This run uses the ASAP7 PDK with modified .lib files. The gates' delay, capacitance and power values were changed, so the results differ from those of the original ASAP7. The other PDK files (.lef, .gds, wire RC) are unchanged.

$ cat config.mk
export PLATFORM = asap7
export DESIGN_NAME = bus_grant_decoder
export DESIGN_NICKNAME = d
export VERILOG_FILES = /design/src/rtl/bus_grant_decoder.sv
export SDC_FILE = /design/constraint.sdc
export NUM_CORES = 1
export LEC_CHECK = 0
export ABC_AREA = 0
export BC_NLDM_LIB_FILES = /design/modified/asap7sc7p5t_AO_RVT_FF_nldm_211120.lib /design/modified/asap7sc7p5t_INVBUF_RVT_FF_nldm_220122.lib /design/modified/asap7sc7p5t_OA_RVT_FF_nldm_211120.lib /design/modified/asap7sc7p5t_SIMPLE_RVT_FF_nldm_211120.lib /design/modified/asap7sc7p5t_SEQ_RVT_FF_nldm_220123.lib
export BUFFER_PORTS_ARGS = -buffer_cell BUFx2_ASAP7_75t_R
export CELL_PAD_IN_SITES_DETAIL_PLACEMENT = 1
export CELL_PAD_IN_SITES_GLOBAL_PLACEMENT = 1
export CORE_MARGIN = 2
export CORE_UTILIZATION = 40
export CORNER = BC
export CTS_BUF_LIST = BUFx2_ASAP7_75t_R
export DETAILED_ROUTE_END_ITERATION = 8
export PLACE_DENSITY_LB_ADDON = 0.1
export SLEW_MARGIN = 20
export SYNTH_ARGS = -nofsm -noshare
export SYNTH_HDL_FRONTEND = slang
export SYNTH_SLANG_ARGS = --single-unit
$ cat constraint.sdc
# times in ps, capacitances in fF
create_clock -name clk -period 160 [get_ports clk]
set_clock_uncertainty 15 [all_clocks]
set_input_delay 32 -clock clk [delete_from_list [all_inputs] [get_ports clk]]
set_output_delay 32 -clock clk [all_outputs]
set_load 2 [all_outputs]
$ cat src/rtl/bus_grant_decoder.sv
// rtl/bus_grant_decoder.sv - registered one-hot bus grant decoder with hold timeout and turnaround
//
// Turns the priority encoder's {valid, index} word into a one-hot grant
// and holds that grant for the owning master until one of three things happens:
// the master finishes, the master drops its request, or the master reaches its
// hold limit. Every change of owner passes through one idle turnaround cycle.
//
// Ports:
//   clk          system clock, rising edge
//   rst_n        synchronous reset, active low
//   enc_in       {valid, index} from the priority encoder
//   req          raw per-master request lines
//   bus_done     the owner is on its last transfer cycle
//   grant        one-hot grant, zero when the bus is unowned
//   grant_valid  high while any grant bit is set
//   grant_idx    index of the current owner, zero when unowned
//   timeout      one-cycle pulse on a forced release
module bus_grant_decoder #(
    parameter int N_MASTERS = 8,
    parameter int IDX_W     = 3,
    parameter int MAX_HOLD  = 64,
    parameter int CNT_W     = 7
) (
    input  logic                 clk,
    input  logic                 rst_n,
    input  logic [IDX_W:0]       enc_in,
    input  logic [N_MASTERS-1:0] req,
    input  logic                 bus_done,
    output logic [N_MASTERS-1:0] grant,
    output logic                 grant_valid,
    output logic [IDX_W-1:0]     grant_idx,
    output logic                 timeout
);

    localparam logic [1:0] ST_IDLE  = 2'd0;
    localparam logic [1:0] ST_OWNED = 2'd1;
    localparam logic [1:0] ST_TURN  = 2'd2;

    // hold_cnt is zero on the grant edge, so the owner has held the bus for
    // MAX_HOLD cycles when the counter reaches MAX_HOLD-1.
    localparam logic [CNT_W-1:0] HOLD_LAST = CNT_W'(MAX_HOLD - 1);

    localparam logic [N_MASTERS-1:0] ONE_HOT_BASE = N_MASTERS'(1);

    logic [1:0]       state;
    logic [IDX_W-1:0] owner_idx;
    logic [CNT_W-1:0] hold_cnt;

    logic             enc_valid;
    logic [IDX_W-1:0] enc_idx;
    logic             owner_req;
    logic             hold_expired;

    assign enc_valid    = enc_in[IDX_W];
    assign enc_idx      = enc_in[IDX_W-1:0];
    assign owner_req    = req[owner_idx];
    assign hold_expired = (hold_cnt == HOLD_LAST);

    always_ff @(posedge clk) begin
        if (!rst_n) begin
            state       <= ST_IDLE;
            owner_idx   <= '0;
            hold_cnt    <= '0;
            grant       <= '0;
            grant_valid <= 1'b0;
            grant_idx   <= '0;
            timeout     <= 1'b0;
        end else begin
            case (state)
                ST_IDLE: begin
                    timeout <= 1'b0;
                    if (enc_valid) begin
                        state       <= ST_OWNED;
                        owner_idx   <= enc_idx;
                        hold_cnt    <= '0;
                        grant       <= ONE_HOT_BASE << enc_idx;
                        grant_valid <= 1'b1;
                        grant_idx   <= enc_idx;
                    end
                end

                ST_OWNED: begin
                    // Completion and abandonment take precedence over the hold
                    // limit, so a master finishing on its last allowed cycle
                    // never sees a timeout pulse. enc_in is deliberately not
                    // looked at here: an owner cannot be preempted.
                    if (bus_done || !owner_req || hold_expired) begin
                        state       <= ST_TURN;
                        hold_cnt    <= '0;
                        grant       <= '0;
                        grant_valid <= 1'b0;
                        grant_idx   <= '0;
                        timeout     <= !bus_done && owner_req;
                    end else begin
                        hold_cnt <= hold_cnt + 1'b1;
                        timeout  <= 1'b0;
                    end
                end

                ST_TURN: begin
                    // Single dead cycle between owners; the request word is
                    // ignored so the earliest re-grant is the following edge.
                    state   <= ST_IDLE;
                    timeout <= 1'b0;
                end

                default: begin
                    state       <= ST_IDLE;
                    hold_cnt    <= '0;
                    grant       <= '0;
                    grant_valid <= 1'b0;
                    grant_idx   <= '0;
                    timeout     <= 1'b0;
                end
            endcase
        end
    end

endmodule

$ cat asap7_excerpts/config.mk
# Excerpt of asap7/config.mk
# The design's config.mk overrides what is set with ?=.
export DONT_USE_CELLS          = *x1p*_ASAP7* *xp*_ASAP7*
export DONT_USE_CELLS          += SDF* ICG*
export IO_PLACER_H             ?= M4
export IO_PLACER_V             ?= M5
export MIN_ROUTING_LAYER       ?= M2
export MIN_CLK_ROUTING_LAYER   ?= M4
export MAX_ROUTING_LAYER       ?= M7
$ cat asap7_excerpts/tech.lef
# Excerpt of asap7/lef/asap7_tech_1x_201209.lef
LAYER M1
  TYPE ROUTING ;
  DIRECTION VERTICAL ;
  PITCH 0.036 ;
  WIDTH 0.018 ;
END M1
LAYER M2
  TYPE ROUTING ;
  DIRECTION HORIZONTAL ;
  WIDTH 0.018 ;
  PITCH 0.045 0.036 ;
END M2
LAYER M3
  TYPE ROUTING ;
  DIRECTION VERTICAL ;
  PITCH 0.036 ;
  WIDTH 0.018 ;
END M3
LAYER M4
  TYPE ROUTING ;
  DIRECTION HORIZONTAL ;
  PITCH 0.048 ;
  WIDTH 0.024 ;
END M4
LAYER M5
  TYPE ROUTING ;
  DIRECTION VERTICAL ;
  PITCH 0.048 ;
  WIDTH 0.024 ;
END M5
LAYER M6
  TYPE ROUTING ;
  DIRECTION HORIZONTAL ;
  PITCH 0.064 ;
  WIDTH 0.032 ;
END M6
LAYER M7
  TYPE ROUTING ;
  DIRECTION VERTICAL ;
  PITCH 0.064 ;
  WIDTH 0.032 ;
  TYPE ROUTING ;
  DIRECTION VERTICAL ;
END M7
# Excerpt of asap7/lef/asap7sc7p5t_28_R_1x_220121a.lef
SITE asap7sc7p5t
  CLASS CORE ;
  SIZE 0.054 BY 0.270 ;
END asap7sc7p5t
$ cat asap7_excerpts/setRC.tcl
# Excerpt of asap7/setRC.tcl
# kohm/um and fF/um, for estimates until the routed wires are extracted.
set_layer_rc -layer M2 -resistance 4.62311E-02 -capacitance 1.84542E-01
set_layer_rc -layer M3 -resistance 3.63251E-02 -capacitance 1.53955E-01
set_layer_rc -layer M4 -resistance 2.03083E-02 -capacitance 1.89434E-01
set_layer_rc -layer M5 -resistance 1.93005E-02 -capacitance 1.71593E-01
set_layer_rc -layer M6 -resistance 1.18619E-02 -capacitance 1.76146E-01
set_layer_rc -layer M7 -resistance 1.25311E-02 -capacitance 1.47030E-01
set_wire_rc -signal -resistance 3.23151E-02 -capacitance 1.73323E-01
set_wire_rc -clock -resistance 5.13971E-02 -capacitance 1.44549E-01
$ cat asap7_excerpts/modified/cells.lib
/* modified .lib: these are not the original PDK's values */
/* An excerpt, not the whole library; the values are the modified ones that the flow read. It holds,
   for a selection of cell families, the type with the most instances after synthesis of run 1. Some
   cells of the worst setup path after layout of run 1 are included. Some of that path's arcs have
   their delay table, with only the index points near the path's slews and loads. Where several
   tables fit an arc's edges, the slowest sets its delay; tables that set no delay on this path are
   left out. The other tables are samples, cut to their first index points. Units and nominal
   conditions, the same in each file, are given once. Everything else is left out. */
/* /design/modified/asap7sc7p5t_AO_RVT_FF_nldm_211120.lib (modified) */
library (asap7sc7p5t_AO_RVT_FF_nldm_211120) {
  delay_model : table_lookup;
  capacitive_load_unit (1,ff);
  leakage_power_unit : "1pW";
  time_unit : "1ps";
  voltage_unit : "1V";
  nom_voltage : 0.77;
  lu_table_template (delay_template_7x7_x1) {
    variable_1 : input_net_transition;
    variable_2 : total_output_net_capacitance;
  }
  cell (AO21x2_ASAP7_75t_R) {
    area : 0.10206;
    leakage_power () {
      value : 86.0845;
    }
    pin (Y) {
      direction : output;
      function : "(A1 * A2) + (B)";
    }
    pin (A1) {
      direction : input;
      capacitance : 0.551475;
      rise_capacitance : 0.551475;
      fall_capacitance : 0.545487;
    }
    pin (A2) {
      direction : input;
      capacitance : 0.565647;
      rise_capacitance : 0.565579;
      fall_capacitance : 0.565647;
    }
    pin (B) {
      direction : input;
      capacitance : 0.565872;
      rise_capacitance : 0.559468;
      fall_capacitance : 0.565872;
    }
  }
  cell (AO22x2_ASAP7_75t_R) {
    area : 0.1458;
    pin (Y) {
      direction : output;
      function : "(A1 * A2) + (B1 * B2)";
      timing () {
        related_pin : "B2";
        timing_sense : positive_unate;
        timing_type : combinational;
        when : "(!A1 * A2 * B1)";
        cell_fall (delay_template_7x7_x1) {
          index_1 ("5, 10, 20");
          index_2 ("1.44, 2.88");
          values ( \
            "16.5503, 18.8321", \
            "17.9003, 20.0358", \
            "20.5596, 22.8265" \
          );
        }
      }
    }
    pin (A1) {
      direction : input;
      capacitance : 0.509707;
      rise_capacitance : 0.509707;
      fall_capacitance : 0.509389;
    }
    pin (A2) {
      direction : input;
      capacitance : 0.553974;
      rise_capacitance : 0.547355;
      fall_capacitance : 0.553974;
    }
    pin (B1) {
      direction : input;
      capacitance : 0.542349;
      rise_capacitance : 0.542349;
      fall_capacitance : 0.535635;
    }
    pin (B2) {
      direction : input;
      capacitance : 0.577402;
      rise_capacitance : 0.577402;
      fall_capacitance : 0.57737;
    }
  }
  cell (AO31x2_ASAP7_75t_R) {
    area : 0.23328;
    pin (Y) {
      direction : output;
      function : "(A1 * A2 * A3) + (B)";
      timing () {
        related_pin : "A2";
        timing_sense : positive_unate;
        timing_type : combinational;
        cell_fall (delay_template_7x7_x1) {
          index_1 ("5, 10");
          index_2 ("5.76, 11.52");
          values ( \
            "18.226, 24.5368", \
            "19.3023, 25.6158" \
          );
        }
      }
    }
    pin (A1) {
      direction : input;
      capacitance : 1.10058;
      rise_capacitance : 1.08601;
      fall_capacitance : 1.10058;
    }
    pin (A2) {
      direction : input;
      capacitance : 1.03033;
      rise_capacitance : 1.03033;
      fall_capacitance : 1.02887;
    }
    pin (A3) {
      direction : input;
      capacitance : 1.02136;
      rise_capacitance : 1.02136;
      fall_capacitance : 1.01997;
    }
    pin (B) {
      direction : input;
      capacitance : 0.886414;
      rise_capacitance : 0.886414;
      fall_capacitance : 0.885808;
    }
  }
}
/* /design/modified/asap7sc7p5t_INVBUF_RVT_FF_nldm_220122.lib (modified) */
library (asap7sc7p5t_INVBUF_RVT_FF_nldm_211120) {
  lu_table_template (delay_template_7x7_x1) {
    variable_1 : input_net_transition;
    variable_2 : total_output_net_capacitance;
  }
  power_lut_template (power_template_7x7_x1) {
    variable_1 : input_transition_time;
    variable_2 : total_output_net_capacitance;
  }
  cell (BUFx2_ASAP7_75t_R) {
    area : 0.0729;
    leakage_power () {
      value : 82.6297;
    }
    pin (Y) {
      direction : output;
      function : "A";
    }
    pin (A) {
      direction : input;
      capacitance : 0.779007;
      rise_capacitance : 0.779007;
      fall_capacitance : 0.778553;
    }
  }
  cell (BUFx6f_ASAP7_75t_R) {
    area : 0.1458;
    pin (Y) {
      direction : output;
      function : "A";
      timing () {
        related_pin : "A";
        timing_sense : positive_unate;
        timing_type : combinational;
        cell_fall (delay_template_7x7_x1) {
          index_1 ("10, 20, 40");
          index_2 ("2.88, 5.76");
          values ( \
            "14.7016, 16.4825", \
            "18.0847, 19.8932", \
            "22.9402, 24.849" \
          );
        }
      }
    }
    pin (A) {
      direction : input;
      capacitance : 1.79977;
      rise_capacitance : 1.79977;
      fall_capacitance : 1.79499;
    }
  }
  cell (INVx1_ASAP7_75t_R) {
    area : 0.04374;
    leakage_power () {
      value : 38.4871;
    }
    pin (Y) {
      direction : output;
      function : "!A";
      timing () {
        related_pin : "A";
        timing_sense : negative_unate;
        timing_type : combinational;
        cell_rise (delay_template_7x7_x1) {
          index_1 ("5, 10, 20");
          index_2 ("0.72, 1.44, 2.88");
          values ( \
            "3.91253, 5.40021, 8.31334", \
            "5.02593, 6.66703, 9.56703", \
            "6.60162, 8.7815, 12.2165" \
          );
        }
      }
      internal_power () {
        related_pin : "A";
        rise_power (power_template_7x7_x1) {
          index_1 ("5, 10, 20");
          index_2 ("0.72, 1.44");
          values ( \
            "0.145186, 0.149528", \
            "0.139789, 0.142403", \
            "0.141674, 0.142695" \
          );
        }
      }
    }
    pin (A) {
      direction : input;
      capacitance : 0.881994;
      rise_capacitance : 0.881945;
      fall_capacitance : 0.881994;
    }
  }
}
/* /design/modified/asap7sc7p5t_OA_RVT_FF_nldm_211120.lib (modified) */
library (asap7sc7p5t_OA_RVT_FF_nldm_211120) {
  lu_table_template (delay_template_7x7_x1) {
    variable_1 : input_net_transition;
    variable_2 : total_output_net_capacitance;
  }
  cell (OA211x2_ASAP7_75t_R) {
    area : 0.11664;
    leakage_power () {
      value : 108.771;
    }
    pin (Y) {
      direction : output;
      function : "(A1 * B * C) + (A2 * B * C)";
    }
    pin (A1) {
      direction : input;
      capacitance : 0.616929;
      rise_capacitance : 0.611768;
      fall_capacitance : 0.616929;
    }
    pin (A2) {
      direction : input;
      capacitance : 0.650278;
      rise_capacitance : 0.649876;
      fall_capacitance : 0.650278;
    }
    pin (B) {
      direction : input;
      capacitance : 0.498199;
      rise_capacitance : 0.498199;
      fall_capacitance : 0.490532;
    }
    pin (C) {
      direction : input;
      capacitance : 0.509878;
      rise_capacitance : 0.509878;
      fall_capacitance : 0.500622;
    }
  }
  cell (OA21x2_ASAP7_75t_R) {
    area : 0.10206;
    pin (Y) {
      direction : output;
      function : "(A1 * B) + (A2 * B)";
      timing () {
        related_pin : "A1";
        timing_sense : positive_unate;
        timing_type : combinational;
        cell_fall (delay_template_7x7_x1) {
          index_1 ("5, 10, 20");
          index_2 ("1.44, 2.88");
          values ( \
            "16.4791, 18.8902", \
            "17.5139, 19.92", \
            "19.6471, 22.0457" \
          );
        }
      }
    }
    pin (A1) {
      direction : input;
      capacitance : 0.704927;
      rise_capacitance : 0.695537;
      fall_capacitance : 0.704927;
    }
    pin (A2) {
      direction : input;
      capacitance : 0.739279;
      rise_capacitance : 0.739279;
      fall_capacitance : 0.7392;
    }
    pin (B) {
      direction : input;
      capacitance : 0.725406;
      rise_capacitance : 0.725406;
      fall_capacitance : 0.717347;
    }
  }
}
/* /design/modified/asap7sc7p5t_SIMPLE_RVT_FF_nldm_211120.lib (modified) */
library (asap7sc7p5t_SIMPLE_RVT_FF_nldm_250407) {
  lu_table_template (delay_template_7x7) {
    variable_1 : input_net_transition;
    variable_2 : total_output_net_capacitance;
  }
  power_lut_template (power_template_7x7) {
    variable_1 : input_transition_time;
    variable_2 : total_output_net_capacitance;
  }
  cell (AND2x2_ASAP7_75t_R) {
    area : 0.08748;
    cell_leakage_power : 78.595;
    leakage_power () {
      value : 78.595;
    }
    pin (Y) {
      direction : output;
      function : "(A * B)";
      timing () {
        related_pin : "A";
        timing_sense : positive_unate;
        timing_type : combinational;
        cell_rise (delay_template_7x7) {
          index_1 ("5, 10, 20");
          index_2 ("1.44, 2.88, 5.76");
          values ( \
            "16.1258, 18.887, 23.6501", \
            "17.2021, 19.9607, 24.7176", \
            "19.1231, 21.8963, 26.6672" \
          );
        }
      }
      internal_power () {
        related_pin : "B";
        rise_power (power_template_7x7) {
          index_1 ("5, 10");
          index_2 ("1.44, 2.88, 5.76");
          values ( \
            "0.65832, 0.680304, 0.701464", \
            "0.648366, 0.667582, 0.690882" \
          );
        }
      }
    }
    pin (A) {
      direction : input;
      capacitance : 0.639046;
      rise_capacitance : 0.639046;
      fall_capacitance : 0.626287;
    }
    pin (B) {
      direction : input;
      capacitance : 0.652022;
      rise_capacitance : 0.651037;
      fall_capacitance : 0.652022;
    }
  }
  cell (NAND2x1_ASAP7_75t_R) {
    area : 0.08748;
    cell_leakage_power : 81.0553;
    leakage_power () {
      value : 81.0553;
    }
    pin (Y) {
      direction : output;
      function : "(!A) + (!B)";
      timing () {
        related_pin : "A";
        timing_sense : negative_unate;
        timing_type : combinational;
        cell_rise (delay_template_7x7) {
          index_1 ("5, 10, 20");
          index_2 ("0.72, 1.44, 2.88");
          values ( \
            "6.04885, 7.61062, 10.6465", \
            "7.3273, 8.8984, 11.9549", \
            "9.58955, 11.4589, 14.6359" \
          );
        }
      }
    }
    pin (A) {
      direction : input;
      capacitance : 1.30557;
      rise_capacitance : 1.30557;
      fall_capacitance : 1.26483;
    }
    pin (B) {
      direction : input;
      capacitance : 1.30747;
      rise_capacitance : 1.30552;
      fall_capacitance : 1.30747;
    }
  }
  cell (NOR2x1_ASAP7_75t_R) {
    area : 0.08748;
    cell_leakage_power : 25.6888;
    leakage_power () {
      value : 25.6888;
    }
    pin (Y) {
      direction : output;
      function : "(!A * !B)";
      timing () {
        related_pin : "A";
        timing_sense : negative_unate;
        timing_type : combinational;
        cell_rise (delay_template_7x7) {
          index_1 ("5, 10, 20");
          index_2 ("0.72, 1.44");
          values ( \
            "6.6585, 8.51233", \
            "7.85451, 9.76751", \
            "9.39535, 11.6762" \
          );
        }
      }
    }
    pin (A) {
      direction : input;
      capacitance : 1.05676;
      rise_capacitance : 1.02117;
      fall_capacitance : 1.05676;
    }
    pin (B) {
      direction : input;
      capacitance : 1.07106;
      rise_capacitance : 1.07106;
      fall_capacitance : 1.06916;
    }
  }
  cell (OR2x2_ASAP7_75t_R) {
    area : 0.08748;
    cell_leakage_power : 71.5553;
    leakage_power () {
      value : 71.5553;
    }
    pin (Y) {
      direction : output;
      function : "(A) + (B)";
    }
    pin (A) {
      direction : input;
      capacitance : 0.499484;
      rise_capacitance : 0.488515;
      fall_capacitance : 0.499484;
    }
    pin (B) {
      direction : input;
      capacitance : 0.497677;
      rise_capacitance : 0.497677;
      fall_capacitance : 0.49718;
    }
  }
  cell (OR3x1_ASAP7_75t_R) {
    area : 0.08748;
    pin (Y) {
      direction : output;
      function : "(A) + (B) + (C)";
      timing () {
        related_pin : "C";
        timing_sense : positive_unate;
        timing_type : combinational;
        cell_fall (delay_template_7x7) {
          index_1 ("10, 20");
          index_2 ("1.44, 2.88");
          values ( \
            "28.0703, 33.2227", \
            "30.1163, 35.2711" \
          );
        }
      }
    }
    pin (A) {
      direction : input;
      capacitance : 0.568715;
      rise_capacitance : 0.568715;
      fall_capacitance : 0.567646;
    }
    pin (B) {
      direction : input;
      capacitance : 0.533473;
      rise_capacitance : 0.52327;
      fall_capacitance : 0.533473;
    }
    pin (C) {
      direction : input;
      capacitance : 0.562253;
      rise_capacitance : 0.550852;
      fall_capacitance : 0.562253;
    }
  }
  cell (XOR2x2_ASAP7_75t_R) {
    area : 0.16038;
    cell_leakage_power : 89.9004;
    leakage_power () {
      value : 89.9004;
    }
    pin (Y) {
      direction : output;
      function : "(A * !B) + (!A * B)";
      timing () {
        related_pin : "A";
        timing_sense : non_unate;
        timing_type : combinational;
        cell_rise (delay_template_7x7) {
          index_1 ("5, 10, 20");
          index_2 ("1.44, 2.88, 5.76");
          values ( \
            "16.4296, 18.2684, 21.3985", \
            "17.4733, 19.315, 22.4444", \
            "19.2883, 21.1315, 24.263" \
          );
        }
      }
    }
    pin (A) {
      direction : input;
      capacitance : 1.13524;
      rise_capacitance : 1.04734;
      fall_capacitance : 1.13524;
    }
    pin (B) {
      direction : input;
      capacitance : 1.23318;
      rise_capacitance : 1.23318;
      fall_capacitance : 1.22573;
    }
  }
}
/* /design/modified/asap7sc7p5t_SEQ_RVT_FF_nldm_220123.lib (modified) */
library (asap7sc7p5t_SEQ_RVT_FF_nldm_220123) {
  lu_table_template (delay_template_7x7) {
    variable_1 : input_net_transition;
    variable_2 : total_output_net_capacitance;
  }
  power_lut_template (passive_power_template_7x1) {
    variable_1 : input_transition_time;
  }
  cell (DFFHQNx1_ASAP7_75t_R) {
    area : 0.2916;
    leakage_power () {
      value : 114.53;
    }
    pin (QN) {
      direction : output;
      function : "IQN";
      timing () {
        related_pin : "CLK";
        timing_sense : non_unate;
        timing_type : rising_edge;
        cell_fall (delay_template_7x7) {
          index_1 ("20, 40");
          index_2 ("1.44, 2.88, 5.76");
          values ( \
            "30.4252, 34.8117, 41.5468", \
            "33.4053, 37.7908, 44.5257" \
          );
        }
      }
    }
    pin (CLK) {
      direction : input;
      capacitance : 0.53245;
      rise_capacitance : 0.527798;
      fall_capacitance : 0.53245;
      internal_power () {
        when : "(!D * !QN)";
        fall_power (passive_power_template_7x1) {
          index_1 ("5, 10");
          values ( \
            "0.664244, 0.658882" \
          );
        }
      }
    }
    pin (D) {
      direction : input;
      capacitance : 0.633777;
      rise_capacitance : 0.633777;
      fall_capacitance : 0.631641;
    }
    ff (IQN,IQNN) {
      clocked_on : "CLK";
      next_state : "!D";
    }
  }
}
# results with the modified .lib
# Word-level counts from Yosys, hierarchy flattened
# Index checks and enable logic that the tools add are counted.
[totals]
ff_bits = 25
in_bits = 15
[op_classes]
addsub = 1
order_cmp = 1
n_eq_ne = 5
shifts = 1
mux = 17
n_bitwise = 1
reduce_logical = 11
[ops]
columns = ["cell", "n"]
rows = [
  ["8-bit one-hot mux with 3 select lines", 1],
  ["7-bit one-hot mux with 3 select lines", 1],
  ["8-bit two-way mux", 2],
  ["7-bit two-way mux", 2],
  ["3-bit one-hot mux with 3 select lines", 1],
  ["1-bit by 3-bit << shifter with 8-bit output, first input constant", 1],
  ["7-bit by 1-bit adder with 7-bit output, second input constant", 1],
  ["7-bit by 6-bit equality test with 1-bit output, second input constant", 1],
  ["3-bit two-way mux", 2],
  ["2-bit AND reduction", 3],
  ["3-bit AND reduction", 2],
  ["3-bit by 4-bit < comparator with 1-bit output, second input constant", 1],
  ["2-bit two-way mux", 2],
  ["2-bit inequality test, second input constant", 2],
  ["2-bit one-hot mux with 2 select lines", 1],
  ["1-bit binary-select mux with 3-bit select", 1],
  ["1-bit two-way mux", 3],
  ["1-bit one-hot mux with 3 select lines", 1],
  ["2-bit by 1-bit equality test with 1-bit output, second input constant", 1],
  ["2-bit equality test, second input constant", 1],
  ["1-bit zero test", 2],
  ["2-bit zero test", 1],
  ["1-bit logical OR", 2],
  ["1-bit logical AND", 1],
  ["1-bit inverter", 1],
]

# Logic depth before layout (Yosys ltp)
# Gate-level depths: netlist of run 1.
[depth]
depth_word = 7
mapped_depth = 7
depth_no_buf = 5

# Worst setup path after synthesis of run 1
# No wires, ideal clock.
[synth_timing]
kind = "flip-flop to flip-flop"
from = "register hold_cnt[3]"
to = "register grant_valid"
setup_ps = 5.2
arrival_ps = 168.5
slack_ps = -28.7
stages_incl_launch_ff = 7
path_buffers = 1
period_less_slack_ps = 188.7
path_cell_list = "DFFHQNx1 > OR3x1 > OR3x2 > OA21x2 > AO31x2 > BUFx6f > AO22x2"
[synth_between]
elab_chain_len = 4
[synth_lines]
columns = ["element", "line", "text"]
rows = [
  ["from (decl)", "47", "logic [CNT_W-1:0] hold_cnt;"],
  ["from (signal assigned)", "95", "hold_cnt <= hold_cnt + 1'b1;"],
  ["7-bit by 6-bit equality test with 1-bit output", "57", "assign hold_expired = (hold_cnt == HOLD_LAST);"],
  ["1-bit logical OR", "87", "if (bus_done || !owner_req || hold_expired) begin"],
  ["2-bit inequality test (no source line)", "-", ""],
  ["3-bit AND reduction (no source line)", "-", ""],
  ["to (signal assigned)", "65", "grant_valid <= 1'b0;"],
  ["to (signal assigned)", "77", "grant_valid <= 1'b1;"],
  ["to (signal assigned)", "91", "grant_valid <= 1'b0;"],
  ["to (decl)", "30", "output logic grant_valid,"],
]
# Every way passes these cells.
# A chain may end at the register's enable or synchronous reset.

# Worst setup path after layout of run 1
[layout_timing]
from = "register hold_cnt[4]"
to = "register grant_valid"
# Same word-level chain as after synthesis.

# The excerpt's cells in the synthesized netlist of run 1
[synth_cells_by_type]
columns = ["cell_type", "n", "area_um2"]
rows = [
  ["DFFHQNx1", 25, 7.290],
  ["INVx1", 25, 1.094],
  ["AND2x2", 14, 1.225],
  ["OA211x2", 9, 1.050],
  ["AO21x2", 9, 0.919],
  ["NAND2x1", 8, 0.700],
  ["BUFx2", 6, 0.437],
  ["OR2x2", 4, 0.350],
  ["XOR2x2", 2, 0.321],
  ["OA21x2", 2, 0.204],
  ["NOR2x1", 2, 0.175],
  ["AO31x2", 1, 0.233],
  ["AO22x2", 1, 0.146],
  ["BUFx6f", 1, 0.146],
  ["OR3x1", 1, 0.087],
  ["other types (11)", 37, 4.068],
  ["total", 147, 18.444],
]

# Worst setup path after layout of run 1, arc by arc
# Loads are pin plus wire capacitance. Wire resistance can move a delay away from a plain table lookup.
[layout_path_start]
kind = "flip-flop to flip-flop"
launch_clk_at_ps = 43.6
[layout_arcs]
columns = ["cell_type", "arc", "edge_in_out", "input_wire_delay_ps", "input_slew_ps", "output_load_fF", "cell_delay_ps"]
rows = [
  ["DFFHQNx1", "CLK -> QN", "rise -> fall", 0.0, 39.1, 1.64, 33.9],
  ["OR3x1", "C -> Y", "fall -> fall", 0.1, 14.1, 1.46, 28.9],
  ["OR3x2", "C -> Y", "fall -> fall", 0.2, 15.0, 2.12, 33.2],
  ["OA21x2", "A1 -> Y", "fall -> fall", 0.3, 14.6, 1.91, 19.2],
  ["AO31x2", "A2 -> Y", "fall -> fall", 0.2, 9.2, 8.92, 21.9],
  ["BUFx6f", "A -> Y", "fall -> fall", 1.2, 25.1, 4.60, 20.1],
  ["AO22x2", "B2 -> Y", "fall -> fall", 1.0, 9.8, 0.78, 16.8],
]
[layout_capture]
arrival_ps = 220.7
required_ps = 188.9
slack_ps = -31.8

# results with the modified .lib
==> impl_metrics.json, run 1 <==
{
  "power.leakage_nw": 14.05,
  "clock-sinks": 25,
  "initial_utilization": 0.4251,
  "status": "finished with violations",
  "synthFlopType": "DFFHQNx1",
  "hpwl_um": 306.8,
  "ys_seq_area_frac": 0.3953,
  "clkTransAtPathRegs_ps": 39,
  "wl_per_cell_um": 1.641,
  "cp-end-kind": "flip-flop",
  "place_area_um2": 22.83,
  "ys_async_sr_fraction": 0,
  "peakVddDrop_v": 0.004935,
  "critical_path.max_fanout": 8,
  "grt_pass1_vias": 1403,
  "clk_latency_ps": 44,
  "hold_path_startpoint": "enc_in[1]",
  "required_ps": 189,
  "period_minus_slack_ps": 191.8,
  "clockBufferDepth": 2,
  "synth-seq-cells": 25,
  "grt_use_m2": 0.08642,
  "worstPathCellList": "OR3x1, OR3x2, OA21x2, AO31x2, BUFx6f, AO22x2",
  "finalWorstSetupSlack_ps": -31.78,
  "drt_iter0_markers": 15,
  "grt-busiest-layer": "M3",
  "drc": 0,
  "intPower_w": 0.0003428,
  "synth_top_area_frac": 0.3953,
  "n_antenna_cell": 0,
  "grt_usage": 0.04269,
  "combPwrFrac": 0.296,
  "fp.dieH_um": 10.79,
  "hold_viol_final": 0,
  "die_area_um2": 116.4,
  "cp-start-kind": "flip-flop",
  "portBuffers": 27,
  "ant_nets": 0,
  "cts_buffers": 3,
  "wl_um": 402,
  "m4_usage": 0.01699,
  "fillers": 324,
  "slew_headroom": 0.8294,
  "drive_gt1_frac": 0.5533,
  "yosysWarnings": 1,
  "final_cells": 245,
  "cts_tree": "built",
  "area_delta_synth_final_pct": 31.46,
  "p_sw_w": 0.0001583,
  "power_density_mw_per_mm2": 20670,
  "synthTopCellsByCount": "DFFHQNx1, INVx1, AND2x2",
  "rsz0062_at_grt": "yes",
  "placed_cells": 232,
  "die_w_um": 10.79,
  "nets": 213,
  "syn-instance-count": 147,
  "synth_cell_types": 26,
  "yosysTopAreaCell": "DFFHQNx1",
  "cp_slowest_cell": "DFFHQNx1",
  "swShare": 0.3158,
  "path_delay_family": "simple AND/OR/NAND/NOR gates",
  "rows": 24,
  "fmax_mhz": 5214,
  "htreeDepth": 1,
  "worst_pin_slew_ps": 54.60,
  "overflow": 0,
  "final_area_um2": 24.25,
  "synth_area_leaders": "DFFHQNx1, AND5x1, AND2x2",
  "finalMaxSlewViolations": 0,
  "vias_per_cell": 5.824,
  "violations": "negative setup slack",
  "syn_area_per_cell_um2": 0.1255,
  "cp.arrival_ps": 221,
  "period_share": 1.199,
  "syn-cell-area_um2": 18.44,
  "setup_viol": 22,
  "vias": 1427,
  "maxCapViolCount": 0,
  "grt_max_degree": 17,
  "worstPathBufferInverterCount": 1,
  "setup_tns_ps": -598.9,
  "hold_class": "input pin to flip-flop",
  "power_frac_seq": 0.469,
  "r2r-start": "hold_cnt[4]",
  "gp_congestion": 0.5186,
  "gr-usage-m3": 0.08813,
  "crit_start": "hold_cnt[4]",
  "coreArea_um2": 43.39,
  "slowest_delay_ps": 34,
  "drtPass1Iterations": 2,
  "p_clk_frac": 0.235,
  "grt_pass1_wl_um": 641,
  "syn_nets": 162,
  "ios": 28,
  "crit_type": "flip-flop to flip-flop",
  "cts_root_buf": "BUFx2"
}
-- power groups by stage --
stage / Clock [W] / Sequential, W / Combinational (W)
finish: 0.000118 / 0.000235 / 0.000148
global route: 0.000126 / 0.000236 / 0.000154
CTS: 0.000119 / 0.000235 / 0.000148
detailed placement: 0 / 0.000245 / 0.000127
global placement: 0 / 0.000245 / 0.000125
floorplan: 0 / 0.000244 / 0.0000884
-- final cells by class --
type	count	area (µm²)	area share
tap	48	1.400	0.05773
timing repair buffer	54	4.593	0.1894
inverter	25	1.094	0.04510
clock buffer	3	0.2187	0.009020
clock inverter	1	0.07290	0.003007
sequential	25	7.305	0.3013
multi-input combinational	89	9.564	0.3945
-- path summary, 6_finish.rpt --
kind	slack (ps)	cells past startpoint	end
worst min-delay path	10	3	grant_idx[1]
worst max register to register	-32	6	grant_valid
worst max-delay path	-32	6	grant_valid
worst min register to register	32	2	hold_cnt[5]
-- flip-flops by register name (all words and copies together), names as in the netlist --
register	cells
grant	8
hold_cnt	7
grant_idx	3
owner_idx	3
state	2
grant_valid	1
timeout	1
-- routing by layer --
layer  share of wire  wire [µm]
M7                 0          0
M6                 0          0
M5             0.045         18
M4             0.052         21
M3              0.49        197
M2              0.41        164
-- cells by family (layout without fill, tap and decap cells) --
logic type | Yosys count | count (layout) | share of synthesized area
and+or+nand+nor | 56 | 56 | 0.2972
DFF | 25 | 25 | 0.3953
AOI/OAI and AO/OA | 30 | 30 | 0.1858
xor gates and xnor gates | 3 | 3 | 0.02609
buffers and inverters | 33 | 83 | 0.09565
-- repair_timing --
item | CTS | global route
pin swaps | 5 | 3
hold endpoints to repair | 0 | 1
setup buffers | 8 | 0
gates resized for setup | 3 | 0
endpoints found under the setup margin | 22 | 22
hold buffers | 0 | 1
-- tightest hold or removal path, stage by stage --
cell and delay (ps):
BUFx2 16, AND5x1 19, AO21x2 13
-- through the flow --
stage | power (W) | hold WS (ps) | setup slack, ps | utilization
global route | 0.0005161 | 10.21 | -35.59 | 0.5588
CTS | 0.0005022 | 0.7545 | -30.72 | 0.5571
detailed placement | 0.0003712 | 30.35 | -37.78 | 0.5262
finish | 0.0005011 | 9.892 | -31.78 | 0.5588
floorplan | 0.0003321 | 24.36 | -27.95 | -
global placement | 0.0003698 | 29.51 | -35.62 | 0.5262
-- cells in the final DEF (no fill, tap or decap) --
master | synthesis | layout
BUFx2 | 6 | 32
INVx1 | 25 | 25
DFFHQNx1 | 25 | 24
BUFx3 | 1 | 20
AND2x2 | 14 | 14
AND5x1 | 12 | 11
OA211x2 | 9 | 9
AO21x2 | 9 | 9
NAND2x1 | 8 | 8
AND3x1 | 8 | 8
BUFx6f | 1 | 5
OR2x2 | 4 | 4
AO21x1 | 4 | 4
AND4x2 | 4 | 4
OAI21x1 | 3 | 3
OA21x2 | 2 | 2
NOR2x1 | 2 | 2
XOR2x2 | 2 | 2
OR3x1 | 1 | 1
OR3x2 | 1 | 1
AOI211x1 | 1 | 1
AO31x2 | 1 | 1
NAND3x1 | 1 | 1
OR2x4 | 1 | 1
XNOR2x2 | 1 | 1
AO22x2 | 1 | 1
AND5x2 | 0 | 1
INVx3 | 0 | 1
DFFHQNx2 | 0 | 1
(Power assumes the default switching activity.)
==> run 2: changes to the inputs <==
- REMOVE_ABC_BUFFERS: default -> 1
# results with the modified .lib
==> run 2 against run 1 <==
  * The flow still finishes with violations (negative setup slack)
  * Utilization is 2.0 points lower
  * Sequential power about the same
  * Clock-buffer cell count is the same
  * First-iteration DRC count shrank 47%
  * Die area stayed put
  * Sequential share of layout area is 1.1 points higher
  * Combinational power is 11% lower
  * Setup slack better by 8.1 ps
  * Sequential cell count unchanged
  * Largest cell class unchanged
  * Highest routed layer unchanged
==> impl_metrics.json, run 2 (synthesis gave the netlist of run 1 again) <==
{
  "drc": 0,
  "finalMaxSlewViolations": 0,
  "die_area_um2": 116.4,
  "clkTransAtPathRegs_ps": 36,
  "drive_gt1_frac": 0.5393,
  "fp.dieH_um": 10.79,
  "coreArea_um2": 43.39,
  "period_minus_slack_ps": 183.7,
  "clockBufferDepth": 2,
  "rows": 24,
  "largest_register_ffs": 8,
  "setup_tns_ps": -420.6,
  "mostFrequentLayoutCell": "BUFx2",
  "worst_pin_slew_ps": 55.59,
  "reg.largest.list": "grant: 8 flops, hold_cnt: 7 flops",
  "initial_utilization": 0.4251,
  "hold_viol_final": 0,
  "top_register": "grant",
  "portBuffers": 27,
  "postCtsHoldBufs": 0,
  "cts_tree": "built",
  "area_delta_synth_final_pct": 26.80,
  "finalWorstSetupSlack_ps": -23.71,
  "fin_hold_ws_ps": 2.087,
  "clk_latency_ps": 43,
  "vias_per_cell": 5.895,
  "slew_headroom": 0.8263,
  "wl_per_cell_um": 1.649,
  "ios": 28,
  "critical_path.max_fanout": 9,
  "clock-sinks": 25,
  "cp.arrival_ps": 207,
  "power_density_mw_per_mm2": 20530,
  "hold_class": "input pin to flip-flop",
  "crit_type": "flip-flop to flip-flop",
  "status": "finished with violations",
  "grt_pass1_vias": 1448,
  "overflow": 0,
  "ant_nets": 0,
  "wl_m4_um": 20,
  "gp_congestion": 0.5051,
  "final_cell_mix": "BUFx2, INVx1, DFFHQNx1",
  "place_area_um2": 22.98,
  "wl_m2_um": 153,
  "seq_area_um2": 7.305,
  "grt_pass1_wl_um": 652,
  "violations": "negative setup slack",
  "setup_viol": 22,
  "power.leakage_nw": 13.23,
  "vias": 1409,
  "cts_root_buf": "BUFx2",
  "wl_um": 394,
  "pre_cts_slack_ps": -33.12,
  "cts_buffers": 3,
  "hpwl_um": 323.4,
  "multi_input_area_um2": 9.448,
  "cp-start-kind": "flip-flop",
  "peakVddDrop_v": 0.004340,
  "fillers": 345,
  "die_w_um": 10.79,
  "grt_usage": 0.04399,
  "rsz0062_at_grt": "yes",
  "htreeDepth": 1,
  "n_antenna_cell": 0,
  "final_cells": 239,
  "grt_max_degree": 19,
  "m3_length_um": 197,
  "period_share": 1.148,
  "required_ps": 183,
  "placed_cells": 235,
  "cp-end-kind": "flip-flop",
  "maxCapViolCount": 0,
  "nets": 207,
  "final_area_um2": 23.39,
  "fmax_mhz": 5443,
  "drt_iter0_markers": 8,
  "drtPass1Iterations": 3
}
run 2: cell count changes in the layout (fill, tap and decap cells not counted):
cell    change
BUFx6f      -4
NOR2x2      +1
INVx2       +1
BUFx2       -2
INVx3       -1
NOR2x1      -1
AND5x2      -1
AND5x1      +1
run 2: area by class of cell:
type                       count  share of cell area
clock buffer                   3            0.009352
sequential                    25              0.3123
tap                           48             0.05985
clock inverter                 1            0.002494
multi-input combinational     89              0.4040
inverter                      25             0.04676
timing repair buffer          48              0.1652
run 2: repair_timing:
action	CTS	global route
hold endpoints to repair	0	0
endpoints found under the setup margin	22	22
gates resized for setup	1	2
setup buffers	0	0
pin swaps	2	0
run 2: routing by layer:
layer | global-route usage | part of all wire
M7 | 0 | 0
M6 | 0 | 0
M5 | 0.01857 | 0.056
M4 | 0.01522 | 0.051
M3 | 0.09408 | 0.50
M2 | 0.08463 | 0.39
run 2: through the flow:
stage,utilization,total power [W]
finish,0.5390,0.0004802
global route,0.5390,0.0004943
CTS,0.5363,0.0004807
detailed placement,0.5296,0.0003749
global placement,0.5296,0.0003722
floorplan,-,0.0003172
run 2: power breakdown:
group | internal, W | switching [W]
combinational | 0.0000688 | 0.0000628
clock | 0.0000334 | 0.0000784
sequential | 0.000228 | 0.00000923
total | 0.000330 | 0.000150
run 2: critical path, cell delays in order, from the launching register on:
cell,delay [ps]
DFFHQNx2,47
NAND2x1,7
OA211x2,25
AOI211x1,16
BUFx3,21
AND4x2,28
OA211x2,19
run 2: final timing paths:
path           startpoint      endpoint  slack [ps]  cells after the start
max          owner_idx[0]   hold_cnt[6]         -24                      6
min             enc_in[0]  owner_idx[0]           2                      2
max reg2reg  owner_idx[0]   hold_cnt[6]         -24                      6
min reg2reg   hold_cnt[5]   hold_cnt[5]          32                      2
==> run 3: changes to the inputs <==
- CORE_UTILIZATION: 40 -> 35
- REMOVE_ABC_BUFFERS: 1 -> default
# results with the modified .lib
==> run 3 against run 2 <==
  * The flow still finishes with violations (negative setup slack)
  * Total power rose by 0.99%
  * Design area rose by 1.8%
  * Critical endpoint is now hold_cnt[4]
  * Clock power barely moved
  * Maximum frequency fell by 1.8%
  * Routed wire length rose by 6.9%
  * Critical path depth fell by 1
  * Sequential cell count did not move
  * Global-route usage fell by 0.20 points
  * Register-to-register slack got worse by 3 ps
  * Combinational power rose by 3%
  * Die area rose by 8.9%
  * First-iteration DRC count rose by 75%
==> impl_metrics.json, run 3 (synthesis gave the netlist of run 1 again) <==
{
  "nets": 208,
  "pre_cts_slack_ps": -41.37,
  "r2r-end": "hold_cnt[4]",
  "clockBufferDepth": 2,
  "final_cell_mix": "BUFx2, INVx1, DFFHQNx1",
  "mostFrequentLayoutCell": "BUFx2",
  "htreeDepth": 1,
  "drt_iter0_markers": 14,
  "postCtsHoldBufs": 0,
  "wl_m4_um": 19,
  "coreArea_um2": 50.42,
  "reg.largest.list": "grant: 8 flops, hold_cnt: 7 flops",
  "drive_gt1_frac": 0.5417,
  "ios": 28,
  "p_sw_w": 0.0001546,
  "drc": 0,
  "overflow": 0,
  "gp_congestion": 0.5256,
  "die_area_um2": 126.8,
  "worst_pin_slew_ps": 53.79,
  "crit_start": "owner_idx[0]",
  "power_w": 0.0004850,
  "grt_pass1_wl_um": 676,
  "grt_pass1_vias": 1425,
  "portBuffers": 27,
  "reg2reg_slack_ps": -27,
  "power.leakage_nw": 13.43,
  "initial_utilization": 0.3658,
  "wl_m2_um": 172,
  "die_w_um": 11.26,
  "ant_nets": 0,
  "fp.dieH_um": 11.26,
  "setup_viol": 22,
  "wl_per_cell_um": 1.725,
  "clk_latency_ps": 43,
  "cp-end-kind": "flip-flop",
  "combPwrFrac": 0.281,
  "crit_path_end": "hold_cnt[4]",
  "wl_um": 421,
  "p_clk_frac": 0.231,
  "slew_headroom": 0.8319,
  "cp.arrival_ps": 208,
  "fillers": 358,
  "seq_area_um2": 7.305,
  "hold_viol_final": 0,
  "r2r-start": "owner_idx[0]",
  "required_ps": 181,
  "maxCapViolCount": 0,
  "finalWorstSetupSlack_ps": -27.14,
  "cp-start-kind": "flip-flop",
  "rows": 26,
  "largest_register_ffs": 8,
  "grt_max_degree": 21,
  "vias_per_cell": 5.832,
  "m3_length_um": 209,
  "intPower_w": 0.0003304,
  "drtPass1Iterations": 2,
  "multi_input_area_um2": 9.754,
  "swShare": 0.3187,
  "vias": 1423,
  "finalMaxSlewViolations": 0,
  "hpwl_um": 316.1,
  "top_register": "grant",
  "violations": "negative setup slack",
  "rsz0062_at_grt": "yes",
  "worstRegToRegCells": 5,
  "crit_type": "flip-flop to flip-flop",
  "cts_tree": "built",
  "clock-sinks": 25,
  "period_share": 1.170,
  "clkTransAtPathRegs_ps": 35,
  "hold_class": "input pin to flip-flop",
  "power_frac_seq": 0.488,
  "period_minus_slack_ps": 187.1,
  "grt_usage": 0.04202,
  "n_antenna_cell": 0,
  "area_delta_synth_final_pct": 29.09,
  "power_density_mw_per_mm2": 20370,
  "status": "finished with violations",
  "cts_root_buf": "BUFx2",
  "fmax_mhz": 5344,
  "cts_buffers": 3,
  "critical_path.max_fanout": 9,
  "peakVddDrop_v": 0.003920
}
-- run 3: cell types whose count changed in the layout (fill, tap and decap cells not counted), sizes merged --
| cell | change |
|---|---|
| AO31 | +1 |
-- run 3: per-stage QoR --
stage / utilization / area [µm²] / hold WS (ps) / std cells / setup TNS (ps)
2_1_floorplan: - / 18.50 / 24.36 / 147 / -416.6
3_3_place_gp: 0.4540 / 22.89 / 29.62 / 236 / -555.2
3_5_place_dp: 0.4540 / 22.89 / 30.48 / 236 / -607.7
4_1_cts: 0.4696 / 23.68 / 2.197 / 244 / -476.7
5_1_grt: 0.4722 / 23.81 / 2.019 / 244 / -580.9
6_report: 0.4722 / 23.81 / 3.436 / 244 / -481.5
-- run 3: worst min path at each step --
| stage | startpoint | to | depth (start not counted) |
|---|---|---|---|
| finish | enc_in[0] | owner_idx[0] | 2 |
| global route | enc_in[0] | owner_idx[0] | 2 |
| CTS | enc_in[0] | owner_idx[0] | 2 |
| detailed placement | hold_cnt[5] | hold_cnt[5] | 2 |
| global placement | hold_cnt[3] | hold_cnt[4] | 2 |
| floorplan | hold_cnt[1] | hold_cnt[1] | 2 |
-- run 3: timing repair --
action                                  4_1_cts  5_1_grt
gates resized for setup                       1        1
pin swaps                                     3        1
setup buffers                                 3        0
cloned                                        1        0
endpoints found under the setup margin       22       24
-- run 3: metal layers --
layer,track usage,vias up,share of wire
M1,-,596,-
M2,0.08347,760,0.41
M3,0.08915,45,0.50
M4,0.01379,22,0.045
M5,0.01649,0,0.045
M6,0,0,0
M7,0,-,0
-- run 3: layout make-up --
type | count | area share
Sequential cell | 25 | 0.3068
Tap cell | 52 | 0.06369
Timing Repair Buffer | 48 | 0.1623
Clock buffer | 3 | 0.009186
Multi-Input combinational cell | 90 | 0.4097
Clock inverter | 1 | 0.002449
Inverter | 25 | 0.04593
-- run 3: critical path, stage by stage (launching register included) --
cell,delay [ps]
DFFHQNx2,47
NAND2x1,6
OA211x2,24
AOI211x1,25
AO31x2,29
AND4x2,30
-- run 3: power by group through the flow --
| stage | combinational [W] | clock (W) | sequential [W] |
|---|---|---|---|
| 4_1_cts | 0.000135 | 0.000116 | 0.000237 |
| 3_3_place_gp | 0.000126 | 0 | 0.000244 |
| 2_1_floorplan | 0.0000884 | 0 | 0.000244 |
| 6_report | 0.000136 | 0.000112 | 0.000237 |
| 5_1_grt | 0.000142 | 0.000121 | 0.000238 |
| 3_5_place_dp | 0.000128 | 0 | 0.000245 |
